<file path="config.mk">
export PLATFORM = asap7
export DESIGN_NAME = lcd_bus_reader_flat
export DESIGN_NICKNAME = d
export VERILOG_FILES = /design/src/rtl/lcd_bus_reader_if.sv /design/src/rtl/lcd_bus_reader.sv /design/src/flat_wrapper.sv
export SDC_FILE = /design/constraint.sdc
export NUM_CORES = 1
export LEC_CHECK = 0
export ABC_CLOCK_PERIOD_IN_PS = 925
export BUFFER_PORTS_ARGS = -buffer_cell BUFx2_ASAP7_75t_R
export CORE_ASPECT_RATIO = 0.75
export CORE_UTILIZATION = 30
export CORNER = WC
export CTS_CLUSTER_SIZE = 30
export DETAILED_ROUTE_END_ITERATION = 6
export PLACE_DENSITY = 0.55
export SKIP_LAST_GASP = 1
export SLEW_MARGIN = 20
export SYNTH_ARGS = -nofsm -noshare
export SYNTH_HDL_FRONTEND = slang
export SYNTH_SLANG_ARGS = --single-unit
</file>
<file path="constraint.sdc">
# times in ps, capacitances in fF
create_clock -name CLK -period 925 [get_ports CLK]
set_input_delay 46.25 -clock CLK [delete_from_list [all_inputs] [get_ports CLK]]
set_output_delay 46.25 -clock CLK [all_outputs]
set_load 2 [all_outputs]
</file>
<file path="src/rtl/lcd_bus_reader_if.sv">
// Bus bundle between the LCD read-cycle engine and its owner:
// the request handshake, the LCD pin strobes and the captured status.
interface lcd_bus_reader_if;
  logic       start;
  logic       rs_sel;
  logic       poll;
  logic [7:0] LCD_DATA_IN;
  logic       LCD_E;
  logic       LCD_RS;
  logic       LCD_RW;
  logic       LCD_DATA_OE;
  logic       active;
  logic       done;
  logic [7:0] data_out;
  logic       busy_flag;
  logic       timeout;

  modport master (
    output start, rs_sel, poll, LCD_DATA_IN,
    input  LCD_E, LCD_RS, LCD_RW, LCD_DATA_OE, active, done, data_out, busy_flag, timeout
  );

  modport slave (
    input  start, rs_sel, poll, LCD_DATA_IN,
    output LCD_E, LCD_RS, LCD_RW, LCD_DATA_OE, active, done, data_out, busy_flag, timeout
  );
endinterface

</file>
<file path="src/rtl/lcd_bus_reader.sv">
// HD44780 read-cycle engine: strobes E/RS/RW to read the busy/address or data register,
// optionally re-reading until the busy flag clears or the poll limit expires.
module lcd_bus_reader #(
  parameter int unsigned T_SETUP = 2,
  parameter int unsigned T_EHIGH = 12,
  parameter int unsigned T_ELOW  = 12,
  parameter int unsigned TIMEOUT = 205000
) (
  input logic             CLK,
  input logic             RST_N,
  lcd_bus_reader_if.slave bus
);

  // Zero-length phases are stretched to one clock.
  localparam int unsigned TSet = (T_SETUP == 0) ? 1 : T_SETUP;
  localparam int unsigned TEh  = (T_EHIGH == 0) ? 1 : T_EHIGH;
  localparam int unsigned TEl  = (T_ELOW == 0) ? 1 : T_ELOW;

  localparam logic [22:0] SetupLast  = 23'(TSet - 1);
  localparam logic [22:0] EhighLast  = 23'(TEh - 1);
  localparam logic [22:0] ElowLast   = 23'(TEl - 1);
  localparam logic [22:0] TimeoutLim = (TIMEOUT > 32'h7f_ffff) ? 23'h7f_ffff : 23'(TIMEOUT);

  typedef enum logic [2:0] {
    StIdle,
    StSetup,
    StEhigh,
    StElow,
    StDone
  } state_e;

  state_e      state_q;
  logic [22:0] phase_q;
  logic [22:0] elapsed_q;
  logic        poll_en_q;
  logic        e_q;
  logic        rs_q;
  logic        rw_q;
  logic        active_q;
  logic        done_q;
  logic [7:0]  data_q;
  logic        busy_q;
  logic        timeout_q;

  always_ff @(posedge CLK or negedge RST_N) begin
    if (!RST_N) begin
      state_q   <= StIdle;
      phase_q   <= '0;
      elapsed_q <= '0;
      poll_en_q <= 1'b0;
      e_q       <= 1'b0;
      rs_q      <= 1'b0;
      rw_q      <= 1'b0;
      active_q  <= 1'b0;
      done_q    <= 1'b0;
      data_q    <= '0;
      busy_q    <= 1'b0;
      timeout_q <= 1'b0;
    end else begin
      if (elapsed_q != '1) begin
        elapsed_q <= elapsed_q + 23'd1;
      end

      unique case (state_q)
        StIdle: begin
          if (bus.start) begin
            rs_q      <= bus.rs_sel;
            rw_q      <= 1'b1;
            active_q  <= 1'b1;
            poll_en_q <= bus.poll & ~bus.rs_sel;
            elapsed_q <= '0;
            timeout_q <= 1'b0;
            phase_q   <= '0;
            state_q   <= StSetup;
          end
        end

        StSetup: begin
          if (phase_q == SetupLast) begin
            phase_q <= '0;
            e_q     <= 1'b1;
            state_q <= StEhigh;
          end else begin
            phase_q <= phase_q + 23'd1;
          end
        end

        StEhigh: begin
          if (phase_q == EhighLast) begin
            phase_q <= '0;
            e_q     <= 1'b0;
            data_q  <= bus.LCD_DATA_IN;
            busy_q  <= rs_q ? 1'b0 : bus.LCD_DATA_IN[7];
            state_q <= StElow;
          end else begin
            phase_q <= phase_q + 23'd1;
          end
        end

        StElow: begin
          if (phase_q == ElowLast) begin
            phase_q <= '0;
            // The limit is only consulted here, so a poll always completes whole reads.
            if (poll_en_q && busy_q && (elapsed_q < TimeoutLim)) begin
              state_q <= StSetup;
            end else begin
              if (poll_en_q && busy_q) begin
                timeout_q <= 1'b1;
              end
              done_q  <= 1'b1;
              state_q <= StDone;
            end
          end else begin
            phase_q <= phase_q + 23'd1;
          end
        end

        StDone: begin
          done_q   <= 1'b0;
          rw_q     <= 1'b0;
          rs_q     <= 1'b0;
          active_q <= 1'b0;
          state_q  <= StIdle;
        end

        default: begin
          state_q <= StIdle;
        end
      endcase
    end
  end

  assign bus.LCD_E       = e_q;
  assign bus.LCD_RS      = rs_q;
  assign bus.LCD_RW      = rw_q;
  assign bus.LCD_DATA_OE = 1'b0;
  assign bus.active      = active_q;
  assign bus.done        = done_q;
  assign bus.data_out    = data_q;
  assign bus.busy_flag   = busy_q;
  assign bus.timeout     = timeout_q;

endmodule

</file>
<file path="src/flat_wrapper.sv">
// flat-port wrapper written by rule: the top's interface ports become plain ports
module lcd_bus_reader_flat 
#(
  parameter int unsigned T_SETUP = 2,
  parameter int unsigned T_EHIGH = 12,
  parameter int unsigned T_ELOW  = 12,
  parameter int unsigned TIMEOUT = 205000
)
  (CLK, RST_N, bus_start, bus_rs_sel, bus_poll, bus_LCD_DATA_IN, bus_LCD_E, bus_LCD_RS, bus_LCD_RW, bus_LCD_DATA_OE, bus_active, bus_done, bus_data_out, bus_busy_flag, bus_timeout);
  lcd_bus_reader_if bus_i ();
  input logic CLK;
  input logic RST_N;
  input wire logic [$bits(bus_i.start)-1:0] bus_start;
  input wire logic [$bits(bus_i.rs_sel)-1:0] bus_rs_sel;
  input wire logic [$bits(bus_i.poll)-1:0] bus_poll;
  input wire logic [$bits(bus_i.LCD_DATA_IN)-1:0] bus_LCD_DATA_IN;
  output wire logic [$bits(bus_i.LCD_E)-1:0] bus_LCD_E;
  output wire logic [$bits(bus_i.LCD_RS)-1:0] bus_LCD_RS;
  output wire logic [$bits(bus_i.LCD_RW)-1:0] bus_LCD_RW;
  output wire logic [$bits(bus_i.LCD_DATA_OE)-1:0] bus_LCD_DATA_OE;
  output wire logic [$bits(bus_i.active)-1:0] bus_active;
  output wire logic [$bits(bus_i.done)-1:0] bus_done;
  output wire logic [$bits(bus_i.data_out)-1:0] bus_data_out;
  output wire logic [$bits(bus_i.busy_flag)-1:0] bus_busy_flag;
  output wire logic [$bits(bus_i.timeout)-1:0] bus_timeout;
  assign bus_i.start = bus_start;
  assign bus_i.rs_sel = bus_rs_sel;
  assign bus_i.poll = bus_poll;
  assign bus_i.LCD_DATA_IN = bus_LCD_DATA_IN;
  assign bus_LCD_E = bus_i.LCD_E;
  assign bus_LCD_RS = bus_i.LCD_RS;
  assign bus_LCD_RW = bus_i.LCD_RW;
  assign bus_LCD_DATA_OE = bus_i.LCD_DATA_OE;
  assign bus_active = bus_i.active;
  assign bus_done = bus_i.done;
  assign bus_data_out = bus_i.data_out;
  assign bus_busy_flag = bus_i.busy_flag;
  assign bus_timeout = bus_i.timeout;
  lcd_bus_reader #(.T_SETUP(T_SETUP), .T_EHIGH(T_EHIGH), .T_ELOW(T_ELOW), .TIMEOUT(TIMEOUT)) u_core (.CLK(CLK), .RST_N(RST_N), .bus(bus_i));
endmodule
</file>
==> flow_summary.ini, run 1 <==
[power]
swShare_pct = 36.2
p_leak_nw = 667
fin_total_pwr_mw = 0.181
p_int_mw = 0.115
powerDensity_nw_per_um2 = 2930
p_comb_share_pct = 35.2
ir_worst_vdd_v = 0.00143
switching_power_mw = 0.0656
seq_power_share_pct = 39.5
clkPwrFrac_pct = 25.3

[synth]
post-synth-top-area-cell = DFFASRHQNx1
synthCells = 366
syn_area_per_cell_um2 = 0.147
synth_top_area_share_pct = 45.1
synth.yosys.seq_area_share_pct = 45.1
netlist_area_um2 = 53.8
synth_seq_cells = 64
synth_warnings = 1
yosysUniqueCellTypes = 32
synthTopCellsByArea = DFFASRHQNx1 45%, OA21x2 4.6%, XOR2x2 4.5%

[outcome]
run_status = complete, no violations

[placed_design]
dp_hpwl_um = 691
portBuffers = 27
numPlacedInstances = 516
gp_congestion = 0.545

[setup_path]
critPathTopFamily = simple AND/OR/NAND/NOR gates
path_buf_inv = 0
required_ps = 986
crit_path_end_kind = flop
crit_slowest_cell = OR5x1
cpPeakStageDelay_ps = 131
crit_chain = OR4x1, OR5x1, NOR3x1, OR3x1, AND3x1
crit_fanout = 17
cp.arrival_ps = 637
rrSetupSlack_ps = 349
startpoint_type = flop
critPathKind = flop to flop

[finish]
fin_nets = 471
instances_no_fill = 545
n_antenna_cell = 0
synthToLayoutAreaGrowth_pct = 15.4
drive_gt1_share_pct = 31.5

[drt]
wl_m2_um = 456
drc_errors = 0
drt-total-wl_um = 988
m4_length_um = 63
firstDrtPassIters = 4
ant_nets = 0
viasPerCell = 6.68
wire_per_inst_um = 1.81
vias = 3642
drtIter0Drc = 85
wl_m3_um = 438

[sta]
slew_viol_final = 0
final_hold_viol_count = 0
period_minus_slack_ps = 577
rsz0062_at_grt = no
finalSetupViolations = 0
slew_headroom_pct = 33.0
tns_ps = 0
tightest_slew_ps = 215
max_clock_freq_mhz = 1730
post-route-period-util_pct = 62.3
skew_ps = 6.14

[clocking]
cts_buffer_depth = 2
clk_pin_slew_worst_paths_ps = 32
htree_levels = 3
cts_tree = done
numCtsBuffers = 9
cts.sinks = 64
clk_latency_ps = 90
cts-root-buf = BUFx4

[die]
chipHeight_um = 13.6
rows = 42
initial_core_util_pct = 30.8
fp.coreArea_um2 = 175
chipWidth_um = 17.5
io_pins = 29
die-area_um2 = 237

[global_route]
grt_overflow = 0
first_global_vias = 3366
grt_max_degree = 40
grt_pass1_wl_um = 1640
grt.total_usage_pct = 5.25

[job]
cap_violations = 0

[hold_path]
hold_path_class = primary input to asynchronous set/reset pin
==> worst register-to-register path, stage by stage, from the launching register on <==
cell         delay, ps
DFFASRHQNx1        129
OR4x1               76
OR5x1              131
NOR3x1             119
OR3x1               56
AND3x1              36
==> power groups by stage <==
stage	Clock (mW)	Sequential [mW]	Combinational [mW]
2_1_floorplan	0	0.0685	0.0591
3_3_place_gp	0	0.0726	0.0622
3_5_place_dp	0	0.0728	0.0624
4_1_cts	0.0471	0.0716	0.0633
5_1_grt	0.0493	0.0728	0.0677
6_report	0.0459	0.0717	0.0638
==> layout by cell type, fill, tap and decap left out, types with 2 or more instances in the layout <==
| cell | n |
|---|---|
| AOI211x1 | 4 |
| BUFx2 | 38 |
| INVx1 | 27 |
| AO21x1 | 11 |
| XNOR2x2 | 5 |
| BUFx4f | 2 |
| NAND2x1 | 26 |
| OA21x2 | 24 |
| OR2x2 | 14 |
| AND3x1 | 22 |
| NOR2x1 | 11 |
| OR4x1 | 21 |
| AND2x2 | 18 |
| BUFx8 | 2 |
| NAND3x1 | 3 |
| BUFx4 | 9 |
| OR3x1 | 20 |
| BUFx3 | 2 |
| AND4x1 | 12 |
| XOR2x2 | 15 |
| TIEHIx1 | 64 |
| NOR3x1 | 3 |
| OAI21x1 | 9 |
| OA211x2 | 9 |
| OR5x1 | 8 |
| DFFASRHQNx1 | 64 |
| AO211x2 | 2 |
| AND5x1 | 3 |
| AOI21x1 | 4 |
==> per-stage QoR <==
step	cell area, um2	util [%]	hold WS, ps	setup slack [ps]
3_3_place_gp	59.1	33.9	84.9	353
6_report	62.0	35.5	2.41	349
2_1_floorplan	56.5	-	18.0	436
3_5_place_dp	59.1	33.9	85.8	346
5_1_grt	62.0	35.5	6.33	329
4_1_cts	61.5	35.3	7.11	346
==> flip-flops by register name, summed over array words and instances (netlist names) <==
signal                cells
u_core.bus.done           1
u_core.poll_en_q          1
u_core.bus.busy_flag      1
u_core.bus.timeout        1
u_core.bus.data_out       8
u_core.bus.LCD_E          1
u_core.bus.LCD_RS         1
u_core.state_q            3
u_core.elapsed_q         23
u_core.bus.LCD_RW         1
u_core.phase_q           23
==> cell families (layout without fill, tap and decap cells) <==
| group | after synthesis | in the layout | share of synthesized area (%) |
|---|---|---|---|
| AO/OA/AOI/OAI | 66 | 66 | 14.2 |
| flip-flops | 64 | 64 | 45.1 |
| XOR/XNOR | 21 | 21 | 6.29 |
| other | 2 | 65 | 0.163 |
| AND/OR/NAND/NOR | 161 | 161 | 28.5 |
| buffers and inverters | 52 | 84 | 5.75 |
==> per-layer routing <==
layer  vias to the layer above  part of all wire (%)  GRT usage (%)
M5                           0                   2.9           1.35
M6                           0                     0              0
M2                        2066                    46           13.4
M3                         154                    44           9.32
M1                        1395                     -              -
M7                           -                     0              0
M4                          27                   6.4           1.68
==> Yosys cell counts <==
master and number:
TIELOx1 1, OR5x1 8, AND5x1 3, OR4x1 21
TIEHIx1 1, AOI21x1 4, NOR2x1 11, AND4x1 12
DFFASRHQNx1 64, NAND3x1 3, OA21x2 24, AOI211x1 4
OA31x2 1, OA211x2 9, INVx1 27, BUFx3 1
XOR2x2 15, OAI21x1 9, AND2x2 18, OR3x1 20
BUFx6f 1, XNOR2x1 1, OR2x2 14, BUFx2 23
AO32x1 1, XNOR2x2 5, AO22x1 1, AO211x2 2
AO21x1 11, AND3x1 22, NOR3x1 3, NAND2x1 26
==> repair_timing <==
action                                 4_1_cts  5_1_grt
resized for setup                            0        0
setup buffers                                0        0
endpoints found under the hold margin       47        0
hold buffers                                11        0
==> path summary, 6_finish.rpt <==
check	from	endpoint	cells after the start
worst max-delay path	u_core.elapsed_q[8]	u_core.elapsed_q[2]	5
worst min-delay path	RST_N	u_core.elapsed_q[1]	2
worst max register to register	u_core.elapsed_q[8]	u_core.elapsed_q[2]	5
worst min register to register	u_core.poll_en_q	u_core.poll_en_q	1
max in group asynchronous	RST_N	u_core.phase_q[15]	3
min in group CLK	bus_LCD_DATA_IN[4]	u_core.bus.data_out[4]	3
==> layout make-up <==
cell class                      instances  area [um2]
Inverter                               27        1.18
Multi-Input combinational cell        248        26.3
Fill cell                             862         113
Tap cell                               84        2.45
Clock inverter                          2       0.160
Tie cell                               65        2.84
Clock buffer                           12        1.47
Sequential cell                        64        24.3
Timing Repair Buffer                   43        3.32
No activity file was read; power rests on OpenSTA's default activity.
==> run 2: changes to the inputs <==
ABC_CLOCK_PERIOD_IN_PS = 581   (was 925)
clock period = 581 ps   (was 925 ps; I/O delays follow)
==> flow_summary.ini, run 2 (synthesis gave the netlist of run 1 again) <==
[outcome]
run_status = complete, no violations

[drt]
m4_length_um = 71
firstDrtPassIters = 2
drt-total-wl_um = 1060
vias = 3809
wire_per_inst_um = 1.83
viasPerCell = 6.62
ant_nets = 0
drtIter0Drc = 110
wl_m2_um = 484
wl_m3_um = 478
drc_errors = 0

[die]
fp.coreArea_um2 = 175
initial_core_util_pct = 30.8
rows = 42
chipWidth_um = 17.5
io_pins = 29
die-area_um2 = 237
chipHeight_um = 13.6

[sta]
tightest_slew_ps = 233
max_clock_freq_mhz = 1960
finalSetupViolations = 0
layout_setup_ws_ps = 70.1
post-route-period-util_pct = 87.9
tns_ps = 0
skew_ps = 6.57
rsz0062_at_grt = no
final_hold_viol_count = 0
slew_viol_final = 0
slew_headroom_pct = 27.1
period_minus_slack_ps = 511

[job]
cap_violations = 0

[hold_path]
worstHoldEndpoint = u_core.bus.data_out[1]
hold_depth = 4
hold_start = bus_LCD_DATA_IN[1]
hold_path_class = primary input to flop

[setup_path]
crit_path_end_kind = flop
cp.arrival_ps = 596
crit_slowest_cell = OR3x1
path_buf_inv = 0
critPathTopFamily = simple AND/OR/NAND/NOR gates
crit_chain = AND4x1, AND5x1, AOI211x1, OR3x1, OA211x2
rrSetupSlack_ps = 70
critPathKind = flop to flop
startpoint_type = flop
cpPeakStageDelay_ps = 116
r2r_cells = 5
crit_fanout = 21
required_ps = 667
r2r_end = u_core.phase_q[1]
r2r_start = u_core.phase_q[2]

[finish]
n_antenna_cell = 0
ff_latch_area_um2 = 24.3
fin_nets = 499
multi_input_area_um2 = 26.3
final_area_um2 = 64.3
post-route-util_pct = 36.8
synthToLayoutAreaGrowth_pct = 19.6
n_fill_cell = 860
drive_gt1_share_pct = 35.6
mostFrequentLayoutCell = BUFx2
instances_no_fill = 575
final_cell_mix = 68 x BUFx2, 64 x DFFASRHQNx1, 64 x TIEHIx1

[power]
p_int_mw = 0.190
switching_power_mw = 0.109
p_comb_share_pct = 37.5
clkPwrFrac_pct = 26.3
ir_worst_vdd_v = 0.00255
p_leak_nw = 707
powerDensity_nw_per_um2 = 4670
swShare_pct = 36.4
seq_power_share_pct = 36.2

[clocking]
clk_pin_slew_worst_paths_ps = 34
numCtsBuffers = 9
clk_latency_ps = 92
cts-root-buf = BUFx4
cts_tree = done
cts.sinks = 64
cts_buffer_depth = 2
postCtsSetupBuffers = 0
htree_levels = 3

[global_route]
grt_util_m3_pct = 9.92
grt_pass1_wl_um = 1710
gr-usage-m2_pct = 14.3
grt.total_usage_pct = 5.63
busiest_layer = M2
grt_overflow = 0
first_global_vias = 3528
grt_max_degree = 47
grtUsagem4_pct = 2.42

[placed_design]
portBuffers = 27
dp_hpwl_um = 748
gp_congestion = 0.539
dpl_cell_area_um2 = 60.7
dp_slack_ps = 73.0
numPlacedInstances = 535
run 2: cell types whose count changed in the layout (fill, tap and decap cells not counted):
cell    previous run  this run
BUFx2             38        68
BUFx10             1         2
BUFx8              2         1
BUFx6f             1         2
BUFx4f             2         1
INVx5              0         1
BUFx3              2         1
run 2: stage by stage:
stage               hold WS (ps)  total power, mW
global placement            69.5            0.218
global route                10.0            0.314
CTS                         14.9            0.303
finish                      18.9            0.300
floorplan                  0.802            0.203
detailed placement          69.9            0.221
run 2: cell type report:
class                   instances  share of cell area [%]
inverters                      27                    1.84
clock buffers                  13                    2.45
tie cells                      65                    4.42
multi-input cells             248                    40.9
well taps                      84                    3.81
clock inverters                 3                   0.408
flip-flops and latches         64                    37.7
repair buffers                 71                    8.37
run 2: timing repair:
action | in CTS | in global routing
hold buffers | 24 | 0
hold endpoints to repair | 58 | 0
resized for setup | 0 | 0
run 2: worst max-delay path by stage:
stage | from | to | slack [ps] | depth (start not counted)
after detailed placement | u_core.phase_q[2] | u_core.phase_q[1] | 73 | 5
after floorplan | u_core.elapsed_q[8] | u_core.elapsed_q[14] | 92 | 6
after CTS | u_core.phase_q[2] | u_core.phase_q[1] | 69 | 5
after global placement | u_core.phase_q[21] | u_core.phase_q[1] | 79 | 5
after global routing | u_core.phase_q[2] | u_core.phase_q[1] | 55 | 5
final | u_core.phase_q[2] | u_core.phase_q[1] | 70 | 5
run 2: worst min-delay path: stages:
cell and delay (ps):
BUFx2 23, BUFx2 26, BUFx2 26, OA21x2 34
run 2: routing by layer:
layer,share of wire [%],vias up
M6,0,0
M2,46,2170
M1,-,1452
M5,1.9,0
M4,6.7,32
M7,0,-
M3,45,155
run 2: power by group through the flow:
stage / combinational, mW / sequential (mW) / clock [mW]
after floorplan: 0.0938 / 0.109 / 0
after global placement: 0.108 / 0.110 / 0
after detailed placement: 0.110 / 0.111 / 0
after CTS: 0.113 / 0.109 / 0.0812
after global routing: 0.119 / 0.110 / 0.0850
final: 0.113 / 0.109 / 0.0791
==> run 3: changes to the inputs <==
REMOVE_ABC_BUFFERS = 1   (was unset)
==> flow_summary.ini, run 3 (synthesis gave the netlist of run 1 again) <==
[outcome]
run_status = complete, no violations

[die]
fp.coreArea_um2 = 175
rows = 42
io_pins = 29
initial_core_util_pct = 30.8
chipHeight_um = 13.6
chipWidth_um = 17.5
die-area_um2 = 237

[power]
p_int_mw = 0.186
ir_worst_vdd_v = 0.00215
seq_power_share_pct = 37.7
powerDensity_nw_per_um2 = 4490
p_leak_nw = 714
switching_power_mw = 0.103
p_comb_share_pct = 38.5
swShare_pct = 35.5
clkPwrFrac_pct = 23.8

[global_route]
grt.total_usage_pct = 5.29
grt_max_degree = 50
grt_pass1_wl_um = 1640
first_global_vias = 3385
grt_overflow = 0

[sta]
post-route-period-util_pct = 88.9
rsz0062_at_grt = no
finalSetupViolations = 0
final_hold_viol_count = 0
tns_ps = 0
layout_setup_ws_ps = 64.3
tightest_slew_ps = 208
period_minus_slack_ps = 517
max_clock_freq_mhz = 1940
skew_ps = 6.55
slew_viol_final = 0
slew_headroom_pct = 35.1

[placed_design]
dp_hpwl_um = 695
portBuffers = 27
dp_slack_ps = 63.6
gp_congestion = 0.538

[finish]
final_cell_mix = 64 x BUFx2, 64 x DFFASRHQNx1, 64 x TIEHIx1
drive_gt1_share_pct = 35.2
synthToLayoutAreaGrowth_pct = 19.8
n_antenna_cell = 0
post-route-util_pct = 36.9
fin_nets = 498

[clocking]
cts-root-buf = BUFx4
htree_levels = 3
cts_buffer_depth = 2
cts_tree = done
postCtsSetupBuffers = 0
numCtsBuffers = 9
clk_pin_slew_worst_paths_ps = 29
cts.sinks = 64
clk_latency_ps = 91

[setup_path]
critPathKind = flop to flop
cp.arrival_ps = 599
crit_path_end_kind = flop
crit_fanout = 21
startpoint_type = flop
required_ps = 663

[hold_path]
hold_path_class = primary input to asynchronous set/reset pin

[drt]
wire_per_inst_um = 1.74
viasPerCell = 6.47
drtIter0Drc = 92
firstDrtPassIters = 3
ant_nets = 0
vias = 3700
drt-total-wl_um = 996
drc_errors = 0

[job]
cap_violations = 0
==> run 3: worst paths after layout <==
| path | from | to | slack [ps] | depth (start not counted) |
|---|---|---|---|---|
| max | u_core.phase_q[20] | u_core.phase_q[1] | 64 | 5 |
| min | RST_N | u_core.elapsed_q[14] | 20 | 5 |
| max reg2reg | u_core.phase_q[20] | u_core.phase_q[1] | 64 | 5 |
| min reg2reg | u_core.bus.done | u_core.bus.done | 88 | 1 |
| max in group asynchronous | RST_N | u_core.phase_q[20] | 448 | 7 |
| min in group CLK | bus_LCD_DATA_IN[1] | u_core.bus.data_out[1] | 22 | 4 |
==> run 3: critical path: stages (launching register included) <==
cell and delay [ps]:
DFFASRHQNx1 112, AND4x1 83, AND5x1 72, AOI211x1 28, OR3x1 114, OA211x2 99
==> run 3: what timing repair did <==
item | CTS | global route
endpoints found under the hold margin | 59 | 11
gates resized for setup | 0 | 0
hold buffers | 22 | 4
==> run 3: cell type report <==
| cell class | instances | area (um2) |
|---|---|---|
| Sequential cell | 64 | 24.3 |
| Tap cell | 84 | 2.45 |
| Multi-Input combinational cell | 248 | 26.3 |
| Tie cell | 65 | 2.84 |
| Timing Repair Buffer | 70 | 5.82 |
| Fill cell | 841 | 110 |
| Inverter | 27 | 1.18 |
| Clock buffer | 14 | 1.52 |
==> run 3: power by group through the flow <==
stage,Clock (mW),Sequential (mW),Combinational [mW]
after CTS,0.0716,0.109,0.110
after global placement,0,0.111,0.105
after global routing,0.0746,0.111,0.118
after detailed placement,0,0.111,0.107
after floorplan,0,0.113,0.0807
final,0.0688,0.109,0.111
==> run 3: stage by stage <==
stage               hold slack, ps  std cells  area [um2]  power [mW]
floorplan                    0.802        404        54.6       0.193
global placement              69.8        525        59.8       0.216
detailed placement            70.1        528        60.2       0.219
CTS                          0.461        564        63.3       0.291
global route                  15.1        572        64.4       0.303
finish                        20.0        572        64.4       0.289
==> run 3: metal layers <==
| metal | vias up | routed length [um] | GRT usage, % |
|---|---|---|---|
| M4 | 18 | 61 | 1.66 |
| M5 | 0 | 21 | 1.60 |
| M7 | - | 0 | 0 |
| M1 | 1449 | - | - |
| M3 | 131 | 433 | 9.20 |
| M6 | 0 | 0 | 0 |
| M2 | 2102 | 479 | 13.6 |
